$ cat src/rtl/mem_port_arbiter_if.sv
// ---------------------------------------------------------------------------
// mem_port_arbiter_if : fetch, data-access and RAM-side signals of the shared memory port
// Rev 1.0
// ---------------------------------------------------------------------------
`default_nettype none

interface mem_port_arbiter_if #(
  parameter int ADDR_W = 64,
  parameter int DATA_W = 64
);
  localparam int MASK_W = DATA_W / 8;

  // instruction-fetch requester
  logic              i_req_valid;
  logic              i_req_ready;
  logic [ADDR_W-1:0] i_req_pc;
  logic              i_rsp_valid;
  logic              i_rsp_ready;
  logic [31:0]       i_rsp_instr;
  logic [1:0]        i_rsp_exc;

  // data-access requester
  logic              d_req_valid;
  logic              d_req_ready;
  logic [ADDR_W-1:0] d_req_addr;
  logic [DATA_W-1:0] d_req_data;
  logic [1:0]        d_req_memo;
  logic [MASK_W-1:0] d_req_mask;
  logic              d_rsp_valid;
  logic              d_rsp_ready;
  logic [DATA_W-1:0] d_rsp_data;
  logic [1:0]        d_rsp_exc;

  // RAM port
  logic [ADDR_W-1:0] mem_addr;
  logic [DATA_W-1:0] mem_wdata;
  logic [MASK_W-1:0] mem_mask;
  logic              mem_wr;
  logic [DATA_W-1:0] mem_rdata;
  logic [1:0]        mem_exc;

  // arbiter view
  modport slave (
    input  i_req_valid, i_req_pc, i_rsp_ready,
    input  d_req_valid, d_req_addr, d_req_data, d_req_memo, d_req_mask, d_rsp_ready,
    input  mem_rdata, mem_exc,
    output i_req_ready, i_rsp_valid, i_rsp_instr, i_rsp_exc,
    output d_req_ready, d_rsp_valid, d_rsp_data, d_rsp_exc,
    output mem_addr, mem_wdata, mem_mask, mem_wr
  );

  // requesters + RAM view
  modport master (
    output i_req_valid, i_req_pc, i_rsp_ready,
    output d_req_valid, d_req_addr, d_req_data, d_req_memo, d_req_mask, d_rsp_ready,
    output mem_rdata, mem_exc,
    input  i_req_ready, i_rsp_valid, i_rsp_instr, i_rsp_exc,
    input  d_req_ready, d_rsp_valid, d_rsp_data, d_rsp_exc,
    input  mem_addr, mem_wdata, mem_mask, mem_wr
  );
endinterface

`default_nettype wire

$ cat src/rtl/mem_port_arbiter.sv
// ---------------------------------------------------------------------------
// mem_port_arbiter : round-robin share of one RAM port between fetch and data, 1-deep response slots
// Rev 1.0
// ---------------------------------------------------------------------------
`default_nettype none

module mem_port_arbiter #(
  parameter int ADDR_W = 64,
  parameter int DATA_W = 64
) (
  input  logic              clk,
  input  logic              reset,
  mem_port_arbiter_if.slave bus_if
);

  localparam int MASK_W = DATA_W / 8;

  localparam logic [0:0] S_EMPTY = 1'b0;
  localparam logic [0:0] S_FULL  = 1'b1;

  localparam logic [0:0] LG_I = 1'b0;
  localparam logic [0:0] LG_D = 1'b1;

  localparam logic [1:0] EXC_OK = 2'b00;

  // response slot state and contents
  logic [0:0]        i_state_q, i_state_d;
  logic [0:0]        d_state_q, d_state_d;
  logic [0:0]        last_grant_q, last_grant_d;
  logic [31:0]       i_instr_q, i_instr_d;
  logic [1:0]        i_exc_q, i_exc_d;
  logic [DATA_W-1:0] d_data_q, d_data_d;
  logic [1:0]        d_exc_q, d_exc_d;

  logic              i_elig;
  logic              d_elig;
  logic              grant_i;
  logic              grant_d;
  logic              d_is_store;
  logic [ADDR_W-1:0] mem_addr_c;
  logic [DATA_W-1:0] mem_wdata_c;
  logic [MASK_W-1:0] mem_mask_c;
  logic              mem_wr_c;
  logic              memo_unused;

  assign d_is_store  = bus_if.d_req_memo[0];
  assign memo_unused = bus_if.d_req_memo[1];

  // A slot that is being drained this cycle can accept a new grant at once.
  assign i_elig = bus_if.i_req_valid &&
                  !((i_state_q == S_FULL) && !bus_if.i_rsp_ready);
  assign d_elig = bus_if.d_req_valid &&
                  !((d_state_q == S_FULL) && !bus_if.d_rsp_ready);

  // Grants are suppressed while reset is held so no write can land mid-reset.
  always_comb begin
    grant_i = 1'b0;
    grant_d = 1'b0;
    if (reset) begin
      if (i_elig && d_elig) begin
        if (last_grant_q == LG_I) begin
          grant_d = 1'b1;
        end else begin
          grant_i = 1'b1;
        end
      end else begin
        grant_i = i_elig;
        grant_d = d_elig;
      end
    end
  end

  always_comb begin
    mem_addr_c  = '0;
    mem_wdata_c = '0;
    mem_mask_c  = '0;
    mem_wr_c    = 1'b0;
    if (grant_i) begin
      mem_addr_c = bus_if.i_req_pc;
    end else if (grant_d) begin
      mem_addr_c  = bus_if.d_req_addr;
      mem_wdata_c = bus_if.d_req_data;
      mem_mask_c  = bus_if.d_req_mask;
      mem_wr_c    = d_is_store && (bus_if.mem_exc == EXC_OK);
    end
  end

  always_comb begin
    last_grant_d = last_grant_q;
    if (grant_d) begin
      last_grant_d = LG_D;
    end else if (grant_i) begin
      last_grant_d = LG_I;
    end
  end

  always_comb begin
    i_state_d = i_state_q;
    i_instr_d = i_instr_q;
    i_exc_d   = i_exc_q;
    case (i_state_q)
      S_EMPTY: begin
        if (grant_i) begin
          i_state_d = S_FULL;
        end
      end
      S_FULL: begin
        if (bus_if.i_rsp_ready && !grant_i) begin
          i_state_d = S_EMPTY;
        end
      end
      default: i_state_d = S_EMPTY;
    endcase
    if (grant_i) begin
      i_instr_d = bus_if.mem_rdata[31:0];
      i_exc_d   = bus_if.mem_exc;
    end
  end

  always_comb begin
    d_state_d = d_state_q;
    d_data_d  = d_data_q;
    d_exc_d   = d_exc_q;
    case (d_state_q)
      S_EMPTY: begin
        if (grant_d) begin
          d_state_d = S_FULL;
        end
      end
      S_FULL: begin
        if (bus_if.d_rsp_ready && !grant_d) begin
          d_state_d = S_EMPTY;
        end
      end
      default: d_state_d = S_EMPTY;
    endcase
    if (grant_d) begin
      d_data_d = d_is_store ? '0 : bus_if.mem_rdata;
      d_exc_d  = bus_if.mem_exc;
    end
  end

  always_ff @(posedge clk or negedge reset) begin
    if (!reset) begin
      i_state_q    <= S_EMPTY;
      d_state_q    <= S_EMPTY;
      last_grant_q <= LG_I;
      i_instr_q    <= '0;
      i_exc_q      <= '0;
      d_data_q     <= '0;
      d_exc_q      <= '0;
    end else begin
      i_state_q    <= i_state_d;
      d_state_q    <= d_state_d;
      last_grant_q <= last_grant_d;
      i_instr_q    <= i_instr_d;
      i_exc_q      <= i_exc_d;
      d_data_q     <= d_data_d;
      d_exc_q      <= d_exc_d;
    end
  end

  assign bus_if.i_req_ready = grant_i;
  assign bus_if.d_req_ready = grant_d;
  assign bus_if.i_rsp_valid = (i_state_q == S_FULL);
  assign bus_if.i_rsp_instr = i_instr_q;
  assign bus_if.i_rsp_exc   = i_exc_q;
  assign bus_if.d_rsp_valid = (d_state_q == S_FULL);
  assign bus_if.d_rsp_data  = d_data_q;
  assign bus_if.d_rsp_exc   = d_exc_q;
  assign bus_if.mem_addr    = mem_addr_c;
  assign bus_if.mem_wdata   = mem_wdata_c;
  assign bus_if.mem_mask    = mem_mask_c;
  assign bus_if.mem_wr      = mem_wr_c;

endmodule

`default_nettype wire

$ cat src/flat_wrapper.sv
// flat-port wrapper written by rule: the top's interface ports become plain ports
module mem_port_arbiter_flat 
#(
  parameter int ADDR_W = 64,
  parameter int DATA_W = 64
)
  (clk, reset, bus_if_i_req_valid, bus_if_i_req_pc, bus_if_i_rsp_ready, bus_if_d_req_valid, bus_if_d_req_addr, bus_if_d_req_data, bus_if_d_req_memo, bus_if_d_req_mask, bus_if_d_rsp_ready, bus_if_mem_rdata, bus_if_mem_exc, bus_if_i_req_ready, bus_if_i_rsp_valid, bus_if_i_rsp_instr, bus_if_i_rsp_exc, bus_if_d_req_ready, bus_if_d_rsp_valid, bus_if_d_rsp_data, bus_if_d_rsp_exc, bus_if_mem_addr, bus_if_mem_wdata, bus_if_mem_mask, bus_if_mem_wr);
  mem_port_arbiter_if #(.ADDR_W(ADDR_W), .DATA_W(DATA_W)) bus_if_i ();
  input  logic clk;
  input  logic reset;
  input wire logic [$bits(bus_if_i.i_req_valid)-1:0] bus_if_i_req_valid;
  input wire logic [$bits(bus_if_i.i_req_pc)-1:0] bus_if_i_req_pc;
  input wire logic [$bits(bus_if_i.i_rsp_ready)-1:0] bus_if_i_rsp_ready;
  input wire logic [$bits(bus_if_i.d_req_valid)-1:0] bus_if_d_req_valid;
  input wire logic [$bits(bus_if_i.d_req_addr)-1:0] bus_if_d_req_addr;
  input wire logic [$bits(bus_if_i.d_req_data)-1:0] bus_if_d_req_data;
  input wire logic [$bits(bus_if_i.d_req_memo)-1:0] bus_if_d_req_memo;
  input wire logic [$bits(bus_if_i.d_req_mask)-1:0] bus_if_d_req_mask;
  input wire logic [$bits(bus_if_i.d_rsp_ready)-1:0] bus_if_d_rsp_ready;
  input wire logic [$bits(bus_if_i.mem_rdata)-1:0] bus_if_mem_rdata;
  input wire logic [$bits(bus_if_i.mem_exc)-1:0] bus_if_mem_exc;
  output wire logic [$bits(bus_if_i.i_req_ready)-1:0] bus_if_i_req_ready;
  output wire logic [$bits(bus_if_i.i_rsp_valid)-1:0] bus_if_i_rsp_valid;
  output wire logic [$bits(bus_if_i.i_rsp_instr)-1:0] bus_if_i_rsp_instr;
  output wire logic [$bits(bus_if_i.i_rsp_exc)-1:0] bus_if_i_rsp_exc;
  output wire logic [$bits(bus_if_i.d_req_ready)-1:0] bus_if_d_req_ready;
  output wire logic [$bits(bus_if_i.d_rsp_valid)-1:0] bus_if_d_rsp_valid;
  output wire logic [$bits(bus_if_i.d_rsp_data)-1:0] bus_if_d_rsp_data;
  output wire logic [$bits(bus_if_i.d_rsp_exc)-1:0] bus_if_d_rsp_exc;
  output wire logic [$bits(bus_if_i.mem_addr)-1:0] bus_if_mem_addr;
  output wire logic [$bits(bus_if_i.mem_wdata)-1:0] bus_if_mem_wdata;
  output wire logic [$bits(bus_if_i.mem_mask)-1:0] bus_if_mem_mask;
  output wire logic [$bits(bus_if_i.mem_wr)-1:0] bus_if_mem_wr;
  assign bus_if_i.i_req_valid = bus_if_i_req_valid;
  assign bus_if_i.i_req_pc = bus_if_i_req_pc;
  assign bus_if_i.i_rsp_ready = bus_if_i_rsp_ready;
  assign bus_if_i.d_req_valid = bus_if_d_req_valid;
  assign bus_if_i.d_req_addr = bus_if_d_req_addr;
  assign bus_if_i.d_req_data = bus_if_d_req_data;
  assign bus_if_i.d_req_memo = bus_if_d_req_memo;
  assign bus_if_i.d_req_mask = bus_if_d_req_mask;
  assign bus_if_i.d_rsp_ready = bus_if_d_rsp_ready;
  assign bus_if_i.mem_rdata = bus_if_mem_rdata;
  assign bus_if_i.mem_exc = bus_if_mem_exc;
  assign bus_if_i_req_ready = bus_if_i.i_req_ready;
  assign bus_if_i_rsp_valid = bus_if_i.i_rsp_valid;
  assign bus_if_i_rsp_instr = bus_if_i.i_rsp_instr;
  assign bus_if_i_rsp_exc = bus_if_i.i_rsp_exc;
  assign bus_if_d_req_ready = bus_if_i.d_req_ready;
  assign bus_if_d_rsp_valid = bus_if_i.d_rsp_valid;
  assign bus_if_d_rsp_data = bus_if_i.d_rsp_data;
  assign bus_if_d_rsp_exc = bus_if_i.d_rsp_exc;
  assign bus_if_mem_addr = bus_if_i.mem_addr;
  assign bus_if_mem_wdata = bus_if_i.mem_wdata;
  assign bus_if_mem_mask = bus_if_i.mem_mask;
  assign bus_if_mem_wr = bus_if_i.mem_wr;
  mem_port_arbiter #(.ADDR_W(ADDR_W), .DATA_W(DATA_W)) u_core (.clk(clk), .reset(reset), .bus_if(bus_if_i));
endmodule
$ cat config.mk
export PLATFORM = ihp-sg13g2
export DESIGN_NAME = mem_port_arbiter_flat
export DESIGN_NICKNAME = d
export VERILOG_FILES = /design/src/rtl/mem_port_arbiter_if.sv /design/src/rtl/mem_port_arbiter.sv /design/src/flat_wrapper.sv
export SDC_FILE = /design/constraint.sdc
export NUM_CORES = 1
export LEC_CHECK = 0
export ABC_AREA = 1
export BUFFER_PORTS_ARGS = -buffer_cell sg13g2_buf_2
export CELL_PAD_IN_SITES_DETAIL_PLACEMENT = 1
export CELL_PAD_IN_SITES_GLOBAL_PLACEMENT = 2
export CORE_ASPECT_RATIO = 1.4
export CORE_MARGIN = 22
export CORE_UTILIZATION = 26
export DETAILED_ROUTE_END_ITERATION = 10
export GPL_TIMING_DRIVEN = 0
export MAX_ROUTING_LAYER = Metal4
export PLACE_DENSITY = 0.86
export RECOVER_POWER = 100
export SKIP_CTS_REPAIR_TIMING = 1
export SLEW_MARGIN = 25
export SYNTH_ARGS = -nofsm -noshare
export SYNTH_HDL_FRONTEND = slang
export SYNTH_SLANG_ARGS = --single-unit
$ cat constraint.sdc
create_clock -name clk -period 1.6 [get_ports clk]
set_clock_uncertainty 0.05 [all_clocks]
set_input_delay 0.32 -clock clk [delete_from_list [all_inputs] [get_ports clk]]
set_output_delay 0.32 -clock clk [all_outputs]
set_load 0.01 [all_outputs]
==> summary.md, run 1 <==
| Metric | Value |
|---|---|
| Outcome | finished, violations left |
| Violated checks | fanout limit, setup timing |
| DR vias/cell | 5.33 |
| Number of port buffers | ~500 |
| Most frequent cells in the layout | buf_2, nand3_1, nand2_1 |
| Setup crit start kind | flop |
| Final Hold Viols | 0 |
| Tcrit/Tclk final | 1.09 |
| 1st-pass router iterations | 5 |
| Crit path capture type | primary output |
| Htree depth | 4 |
| Grt ovf | 0 |
| Rows | between 60 and 70 |
| Full die area | about 67000 um2 |
| Clk root buf | buf_8 |
| Worst hold margin | ~0.15 ns |
| Die height | 297 um |
| Static leakage | between 1500 and 2000 nW |
| Synth Warn # | 1 |
| DRT iter0 DRCs | 353 |
| Synthesized cell area | approximately 12000 um2 |
| Worst-Skew Late Latency | about 0.30 ns |
| Initial Util | 0.265 |
| Synth Area per Inst | 14.2 um2 |
| Netlist cell types | 17 |
| Final core utilization | 0.451 |
| Max stage delay on crit path | 0.19 ns |
| First-pass GRT wire length | about 73000 um |
| Non-Filler Instances | approximately 1500 |
| Final total power | roughly 9.6 mW |
| VDD IR max | between 7 and 8 mV |
| Per-cell routed wire length | approximately 36 um |
| Final setup fails | between 100 and 150 |
| Slew @ Worst Pin | just under 0.3 ns |
| Core footprint | 45000 um2 |
| Critical Path RT | approximately 1.2 ns |
| Fin. max-slew vios | 0 |
| Worst r2r path cells | 11 |
| # IOs | between 500 and 600 |
| Placed cell count | around 1400 |
| All-Layer GR Usage | 0.141 |
| CP Max Fanout | 8 |
| Initial antenna violation count | 0 |
| Num CTS Buffers | 17 |
| Unrepaired setup endpoints after global routing | true |
| Worst hold path endpoint | u_core.bus_if.i_rsp_instr[28]$_DFFE_PN0P_ |
| Fin worst setup slack | -0.141 ns |
| Largest net degree at the start of global routing | 17 |
| Fin nets | between 1500 and 2000 |
| Post-DP HPWL | ~46000 um |
| Cells after Synth | approximately 840 |
| Post-Syn Nets | approximately 1100 |
| Register area | just over 5000 um2 |
| GPL Wtd Cong | roughly 0.87 |
| Final ANT Viol Nets | 0 |
| Fill cell count | about 3300 |
| Worst R2R Start | u_core.bus_if.i_rsp_valid$_DFF_PN0_ |
| DRC viols | 0 |
| Worst min-delay path class | in -> reg |
| Share of cells above drive strength 1 | 0.498 |
| Ant. Diodes | 0 |
| Power per cell area | around 470 nW/um2 |
| Max frequency | ~0.57 GHz |
| CP max stage cell | dfrbpq_2 |
| Final WL | ~54000 um |
| Multi-input gate area | about 5800 um2 |
| Longest Clk Path Bufs | 2 |
| CTS tree | built |
| Vias in the first global route | 8448 |
| Synthesized flop and latch total | slightly above 100 |
| RR Endpoint | u_core.bus_if.d_rsp_data[24]$_DFFE_PN0P_ |
| Reg clk slew, reported paths | 0.03 ns |
| Setup CP Type | reg -> out |
| Vias | around 8000 |
| CTS sink cnt | 103 |
| Slew margin rel. | 0.885 |
| Register area share after synthesis | 0.424 |
| Die span in x | 225 um |
| Max_cap viols | 0 |
| Hold Path Cell Cnt | 3 |
| Commonest non-fill, non-tap cell in the layout | buf_2 |
| Minimum clock period | 1.74 ns |
| Critical Path AT | ~1.4 ns |
| R2R Setup Slk | 0.18 ns |
| Max-fanout violation count | 1 |
| Hold Crit Start | bus_if_mem_rdata[28] |
| Setup TNS Final | -9.67 ns |
| Tapcells | 0 |
| Critical-path cell list | inv_2, nor2_2, nor3_2, buf_8, nand2_2, buf_8, buf_16, buf_16, buf_8, buf_16, nor2b_2, buf_2 |
| Area grow syn2layout | 70.6% |
Yosys cell counts:
cell type | number | area share
nand3_1 | 230 | 0.18
dfrbpq_1 | 103 | 0.42
nor2_1 | 3 | 0.0018
inv_1 | 10 | 0.0046
nand2b_1 | 1 | 0.00076
nand2_1 | 228 | 0.14
buf_8 | 19 | 0.038
buf_16 | 1 | 0.0038
buf_1 | 18 | 0.011
nor2b_1 | 68 | 0.052
nor3_1 | 1 | 0.00076
buf_2 | 31 | 0.024
nand2_2 | 42 | 0.038
nor3_2 | 2 | 0.0027
nor2b_2 | 68 | 0.073
a21oi_1 | 1 | 0.00076
buf_4 | 10 | 0.012
per-stage QoR:
step | worst slack, ns | cell area (um2)
final | -0.141 | 20300
after global routing | -0.220 | 20300
after CTS | -1.18 | 18000
after detailed placement | -1.17 | 17200
after global placement | -1.27 | 16600
after floorplan | 0.306 | 11900
worst max-delay path by stage:
| stage | slack [ns] | from | to | depth (start not counted) |
|---|---|---|---|---|
| floorplan | 0.31 | reset | bus_if_mem_wdata[10] | 8 |
| global placement | -1.27 | reset | bus_if_mem_addr[31] | 9 |
| detailed placement | -1.17 | reset | bus_if_i_req_ready | 14 |
| CTS | -1.18 | reset | bus_if_i_req_ready | 14 |
| global route | -0.22 | u_core.bus_if.i_rsp_valid$_DFF_PN0_ | bus_if_i_req_ready | 11 |
| finish | -0.14 | u_core.bus_if.d_rsp_valid$_DFF_PN0_ | bus_if_mem_wdata[31] | 12 |
cells by family after synthesis:
logic type,Yosys count,synth area share
simple gates,643,0.483
compound gates,1,0.000762
flops,103,0.424
buf+inv,89,0.0928
flip-flops by register name (all words and copies together) (netlist names):
signal                     flops
u_core.bus_if.d_rsp_data      64
u_core.bus_if.d_rsp_exc        2
u_core.bus_if.d_rsp_valid      1
u_core.bus_if.i_rsp_exc        2
u_core.bus_if.i_rsp_instr     32
u_core.bus_if.i_rsp_valid      1
u_core.last_grant_q            1
power by group:
part | switching (mW) | internal [mW] | total, mW
Clock | 0.821 | 1.52 | 2.34
Sequential | 0.181 | 4.18 | 4.36
Combinational | 1.35 | 1.54 | 2.89
Total | 2.35 | 7.23 | 9.59
per-layer routing:
layer / GRT usage / up-vias / wire length [um]
Metal1: - / 4112 / -
Metal2: 0.248 / 3780 / 28200
Metal4: 0 / 0 / 811
Metal5: - / - / 0
Metal3: 0.167 / 104 / 25400
area by class of cell:
class | count | area share
clock buffer | 17 | 0.0369
multi-input combinational | 644 | 0.285
timing repair buffer | 641 | 0.345
inverter | 10 | 0.00357
sequential | 103 | 0.249
buffer | 75 | 0.0790
clock inverter | 9 | 0.00241
worst max-delay path, delay by kind of cell, from the launching register on:
family / cells / cell delay (ns)
DFF: 1 / 0.19
buffers and inverters: 8 / 0.64
and+or+nand+nor: 4 / 0.23
(Power assumes the default switching activity.)
==> run 2: changes to the inputs <==
--- a/config.mk
+++ b/config.mk
@@ -10,7 +10,7 @@
 export CELL_PAD_IN_SITES_DETAIL_PLACEMENT = 1
 export CELL_PAD_IN_SITES_GLOBAL_PLACEMENT = 2
 export CORE_ASPECT_RATIO = 1.4
-export CORE_MARGIN = 22
+export CORE_MARGIN = 35
 export CORE_UTILIZATION = 26
 export DETAILED_ROUTE_END_ITERATION = 10
 export GPL_TIMING_DRIVEN = 0
==> run 2 against run 1 <==
  * The run still ends with fanout limit, setup timing unresolved
  * Combinational power about the same
  * Total power about the same
  * Via count increased by 0.84%
  * Clock power about the same
  * Core utilization decreased by 0.19 points
  * Cell count decreased by 0.20%
  * Setup slack got worse by 0.025 ns
  * Count of clock-buffer cells in the layout unchanged
==> summary.md, run 2 (synthesized netlist as in run 1, its figures left out) <==
| Metric | Value |
|---|---|
| Minimum clock period | 1.77 ns (+0.0251 ns) |
| Part of the power in registers | 0.453 (about the same) |
| Share of cells above drive strength 1 | 0.450 (-0.0478) |
| Initial Util | 0.265 (unchanged) |
| Part of the power in combinational logic | 0.305 (+0.003) |
| Tapcells | 0 (unchanged) |
| Vias | 8063 (+0.84%) |
| Slew margin rel. | 0.896 (+0.0113) |
| Commonest non-fill, non-tap cell in the layout | buf_2 |
| Max-fanout violation count | 1 (unchanged) |
| Hold Crit Start | bus_if_mem_rdata[12] |
| CTS tree | built |
| Unrepaired setup endpoints after global routing | true |
| Worst r2r path cells | 11 (unchanged) |
| Fin. max-slew vios | 0 (unchanged) |
| # IOs | 515 (unchanged) |
| Final ANT Viol Nets | 0 (unchanged) |
| Worst-Skew Late Latency | 0.30 ns (about the same) |
| Largest net degree at the start of global routing | 17 (unchanged) |
| Static leakage | 1590 nW (+0.22%) |
| Setup crit start kind | flop |
| Final WL | 61700 um (+13%) |
| Critical Path AT | 1.40 ns (+0.03 ns) |
| Outcome | finished, violations left |
| All-Layer GR Usage | 0.130 (-0.0108) |
| Fin worst setup slack | -0.166 ns (-0.0251 ns) |
| Hold Path Cell Cnt | 3 (unchanged) |
| RR Endpoint | u_core.bus_if.d_rsp_data[14]$_DFFE_PN0P_ |
| Die height | 323 um (+8.7%) |
| Power per cell area | 474 nW/um2 (+0.42%) |
| P_int | 7.20 mW (-0.53%) |
| Max stage delay on crit path | 0.20 ns (about the same) |
| Most frequent cells in the layout | buf_2, nand3_1, nand2_1 |
| Die span in x | 251 um (+12%) |
| Sw power | 2.39 mW (+1.6%) |
| Max reg flops | 64 (unchanged) |
| GPL Wtd Cong | 0.832 (-3.8%) |
| Critical-path cell list | inv_2, nor2_2, nor3_2, buf_8, nand2_2, buf_8, buf_16, buf_16, buf_16, buf_16, nor2b_2, buf_2 |
| DRC viols | 0 (unchanged) |
| Worst hold path endpoint | u_core.bus_if.i_rsp_instr[12]$_DFFE_PN0P_ |
| Worst min-delay path class | in -> reg |
| Switching part of the total | 0.249 (+0.00393) |
| Setup CP Type | reg -> out |
| Ant. Diodes | 0 (unchanged) |
| Number of port buffers | 512 (unchanged) |
| Reg clk slew, reported paths | 0.03 ns (about the same) |
| DRT iter0 DRCs | 409 (+16%) |
| R2R Setup Slk | 0.12 ns (-0.06 ns) |
| WP buf/inv | 8 (unchanged) |
| Final total power | 9.59 mW (about the same) |
| Per-cell routed wire length | 41.2 um (+14%) |
| Non-Filler Instances | 1496 (-0.20%) |
| Area grow syn2layout | 69.8% |
| Placed cell count | 1441 (-0.069%) |
| CP Max Fanout | 8 (unchanged) |
| Most frequent CP cell | buf_16 |
| Worst R2R Start | u_core.last_grant_q$_DFFE_PN0P_ |
| Grt ovf | 0 (unchanged) |
| Violated checks | fanout limit, setup timing |
| VDD IR max | 13.5 mV (+70%) |
| CTS sink cnt | 103 (unchanged) |
| Max_cap viols | 0 (unchanged) |
| Final instance area | 20200 um2 (-0.43%) |
| Clk pwr share | 0.242 (-0.002) |
| Rows | 66 (unchanged) |
| Core footprint | 45000 um2 (unchanged) |
| Post-DP HPWL | 53700 um (+16%) |
| Max frequency | 0.566 GHz (-1.4%) |
| Longest Clk Path Bufs | 2 (unchanged) |
| Final Hold Viols | 0 (unchanged) |
| CP delay by family, top | buffers and inverters |
| Tcrit/Tclk final | 1.10 (+0.0157) |
| Critical Path RT | 1.23 ns (about the same) |
| Crit path capture type | primary output |
| Full die area | 81100 um2 (+21%) |
| Dpl cell area | 17200 um2 (about the same) |
| Final setup fails | 137 (+0.74%) |
| CP max stage cell | dfrbpq_2 |
| Fin nets | 1763 (-0.17%) |
| Initial antenna violation count | 0 (unchanged) |
| Clk root buf | buf_8 |
| Slew @ Worst Pin | 0.260 ns (-0.0284 ns) |
| 1st-pass router iterations | 5 (unchanged) |
| DR vias/cell | 5.39 (+1.0%) |
| Num CTS Buffers | 17 (unchanged) |
| First-pass GRT wire length | 79000 um (+8.2%) |
| Vias in the first global route | 8405 (-0.51%) |
| Htree depth | 4 (unchanged) |
[run 2: changes by cell type in the layout (fill, tap and decap cells not counted), sizes merged]
cell / previous run / this run
buf: 733 / 730
[run 2: through the flow]
stage               TNS, ns   util  hold WS [ns]  setup WS (ns)
finish               -14.45  0.449         0.146         -0.166
global placement    -310.16  0.368         0.224          -1.30
detailed placement  -127.34  0.383         0.227          -1.00
floorplan                 0      -         0.224          0.306
CTS                 -110.48  0.400         0.115          -1.01
global route         -29.38  0.449         0.107         -0.274
[run 2: final cells by class]
class	count	area, um2
clock inverters	9	49.0
plain buffers	75	1610
fillers	3277	24800
repair buffers	638	6900
clock buffers	17	749
flip-flops and latches	103	5050
inverters	10	72.6
multi-input cells	644	5790
[run 2: worst max-delay path by stage]
stage / from / endpoint / cells after the start
6_report: u_core.bus_if.d_rsp_valid$_DFF_PN0_ / bus_if_mem_wdata[31] / 12
5_1_grt: u_core.bus_if.d_rsp_valid$_DFF_PN0_ / bus_if_mem_wdata[31] / 12
4_1_cts: reset / bus_if_i_req_ready / 13
3_5_place_dp: reset / bus_if_i_req_ready / 13
3_3_place_gp: reset / bus_if_mem_wdata[14] / 10
2_1_floorplan: reset / bus_if_mem_wdata[10] / 8
[run 2: metal layers]
layer | track usage | wire length (um) | up-vias
Metal5 | - | 0 | -
Metal4 | 0 | 821 | 0
Metal3 | 0.161 | 29800 | 119
Metal2 | 0.221 | 31100 | 3832
Metal1 | - | - | 4112
[run 2: power by group through the flow]
stage          registers (mW)  logic (mW)  clock network, mW
3_5_place_dp             4.37        2.41                  0
5_1_grt                  4.38        3.15               2.46
2_1_floorplan            4.46       0.911                  0
6_report                 4.34        2.92               2.32
3_3_place_gp             4.37        2.26                  0
4_1_cts                  4.35        2.42               2.37
[run 2: worst min-delay path: cells and delay by family]
| kind | cells | cell delay [ns] |
|---|---|---|
| buffers and inverters | 1 | 0.06 |
| and+or+nand+nor | 2 | 0.08 |
==> run 3: changes to the inputs <==
==> constraint.sdc (replaced) <==
create_clock -name clk -period 1.6 [get_ports clk]
set_clock_uncertainty 0.05 [all_clocks]
set_input_delay 0.48 -clock clk [delete_from_list [all_inputs] [get_ports clk]]
set_output_delay 0.48 -clock clk [all_outputs]
set_load 0.01 [all_outputs]
==> run 3 against run 2 <==
  * Core utilization grew 0.65 points
  * Final area grew 1.5%
  * Combinational power is essentially flat
  * Sequential share of layout area shrank 0.38 points
  * Clock power is essentially flat
  * Total power grew 0.57%
  * Flip-flop and latch count is the same
  * Non-clock buffer count grew 8
  * Sequential power is essentially flat
  * The run still ends with fanout limit, setup timing unresolved
  * Highest routed layer unchanged
  * Hold slack gained 0.087 ns
  * Largest power group unchanged
==> summary.md, run 3 (synthesized netlist as in run 1, its figures left out) <==
| Metric | Value |
|---|---|
| Outcome | finished, violations left |
| Violated checks | fanout limit, setup timing |
| Worst hold margin | 0.233 ns (+0.0869 ns) |
| Hold Crit Start | u_core.bus_if.d_rsp_data[31]$_DFFE_PN0P_ |
| Die span in x | 251 um (unchanged) |
| First-pass GRT wire length | 80600 um (+2.0%) |
| Static leakage | 1580 nW (-0.51%) |
| Fin worst setup slack | -0.422 ns (-0.256 ns) |
| Clk root buf | buf_8 |
| Most frequent CP cell | buf_16 |
| Crit path capture type | primary output |
| Worst min-delay path class | reg -> reg |
| All-Layer GR Usage | 0.133 (+0.00291) |
| Critical Path AT | 1.49 ns (+0.09 ns) |
| Minimum clock period | 2.02 ns (+0.256 ns) |
| Final total power | 9.64 mW (+0.57%) |
| CTS sink cnt | 103 (unchanged) |
| VDD IR max | 15.5 mV (+15%) |
| Critical-path cell list | buf_16, buf_16, inv_8, nor3_2, buf_8, nand2_2, buf_8, buf_16, buf_1, buf_16, buf_16, nor2b_2, buf_2 |
| Max stage delay on crit path | 0.12 ns (-0.08 ns) |
| R2R Setup Slk | 0.13 ns (about the same) |
| WP buf/inv | 10 (+2) |
| Non-Filler Instances | 1504 (+0.53%) |
| CP Max Fanout | 8 (unchanged) |
| Vias in the first global route | 8550 (+1.7%) |
| Reg clk slew, reported paths | 0.03 ns (about the same) |
| Setup TNS Final | -48.22 ns (-33.77 ns) |
| Num CTS Buffers | 17 (unchanged) |
| Rows | 66 (unchanged) |
| Commonest non-fill, non-tap cell in the layout | buf_2 |
| Tapcells | 0 (unchanged) |
| Placed cell count | 1440 (-0.069%) |
| Share of cells above drive strength 1 | 0.515 (+0.0654) |
| Die height | 323 um (unchanged) |
| Initial antenna violation count | 0 (unchanged) |
| Fin. max-slew vios | 0 (unchanged) |
| Per-cell routed wire length | 41.5 um (+0.61%) |
| DRC viols | 0 (unchanged) |
| Fin nets | 1771 (+0.45%) |
| Setup crit start kind | primary input |
| Final WL | 62400 um (+1.1%) |
| 1st-pass router iterations | 4 (-1) |
| Slew @ Worst Pin | 0.293 ns (+0.0332 ns) |
| Htree depth | 4 (unchanged) |
| Grt ovf | 0 (unchanged) |
| Most frequent cells in the layout | buf_2, nand3_1, nand2_1 |
| Area grow syn2layout | 72.3% |
| CTS tree | built |
| Vias | 8026 (-0.46%) |
| CP delay by family, top | buffers and inverters |
| Ant. Diodes | 0 (unchanged) |
| Slew margin rel. | 0.883 (-0.0132) |
| Final setup fails | 139 (+1.5%) |
| Power per cell area | 470 nW/um2 (-0.87%) |
| Initial Util | 0.265 (unchanged) |
| Max frequency | 0.495 GHz (-13%) |
| Worst-Skew Late Latency | 0.30 ns (about the same) |
| Final ANT Viol Nets | 0 (unchanged) |
| Max reg flops | 64 (unchanged) |
| Final instance area | 20500 um2 (+1.5%) |
| DR vias/cell | 5.34 (-0.99%) |
| # IOs | 515 (unchanged) |
| Max_cap viols | 0 (unchanged) |
| Worst R2R Start | u_core.bus_if.d_rsp_valid$_DFF_PN0_ |
| Tcrit/Tclk final | 1.26 (+0.160) |
| Dpl cell area | 17400 um2 (+0.87%) |
| Full die area | 81100 um2 (unchanged) |
| Worst Setup SP | reset |
| Longest Clk Path Bufs | 2 (unchanged) |
| Pre-CTS setup slack | -1.58 ns (-0.580 ns) |
| DRT iter0 DRCs | 380 (-7.1%) |
| Final Hold Viols | 0 (unchanged) |
| Largest net degree at the start of global routing | 17 (unchanged) |
| Max-fanout violation count | 1 (unchanged) |
| Core footprint | 45000 um2 (unchanged) |
| Unrepaired setup endpoints after global routing | true |
| Final core utilization | 0.456 (+0.00653) |
| Setup CP Type | in -> out |
| Critical Path RT | 1.07 ns (-0.16 ns) |
| CP max stage cell | nor3_2 |
| Number of port buffers | 512 (unchanged) |
| Post-DP HPWL | 53900 um (+0.35%) |
| GPL Wtd Cong | 0.827 (-0.68%) |
==> run 3: cell type report <==
type                            instances  area, um2
Inverter                               10       92.5
Sequential cell                       103       5050
Multi-Input combinational cell        644       5800
Timing Repair Buffer                  644       7210
Buffer                                 77       1570
Clock inverter                          9       49.0
Fill cell                            3263      24500
Clock buffer                           17        749
==> run 3: tightest hold or removal path: stages (launching register included) <==
cell	delay (ns)
dfrbpq_1	0.17
nand2_1	0.04
nand2_1	0.04
==> run 3: worst paths after layout <==
check                                                           endpoint  cells past startpoint
worst max-delay path                                 bus_if_mem_wdata[4]                     13
worst min-delay path            u_core.bus_if.d_rsp_data[31]$_DFFE_PN0P_                      2
worst max register to register  u_core.bus_if.d_rsp_data[23]$_DFFE_PN0P_                     13
worst min register to register  u_core.bus_if.d_rsp_data[31]$_DFFE_PN0P_                      2
max in group asynchronous         u_core.bus_if.d_rsp_exc[1]$_DFFE_PN0P_                      5
min in group asynchronous            u_core.bus_if.d_rsp_valid$_DFF_PN0_                      3
==> run 3: per-layer routing <==
layer,up-vias,track usage,routed length (um)
Metal4,0,0,1480
Metal1,4116,-,-
Metal3,120,0.159,28300
Metal5,-,-,0
Metal2,3790,0.232,32600
==> run 3: power breakdown <==
group	total [mW]	internal (mW)	switching, mW
Clock	2.34	1.51	0.820
Sequential	4.35	4.17	0.181
Combinational	2.95	1.54	1.41
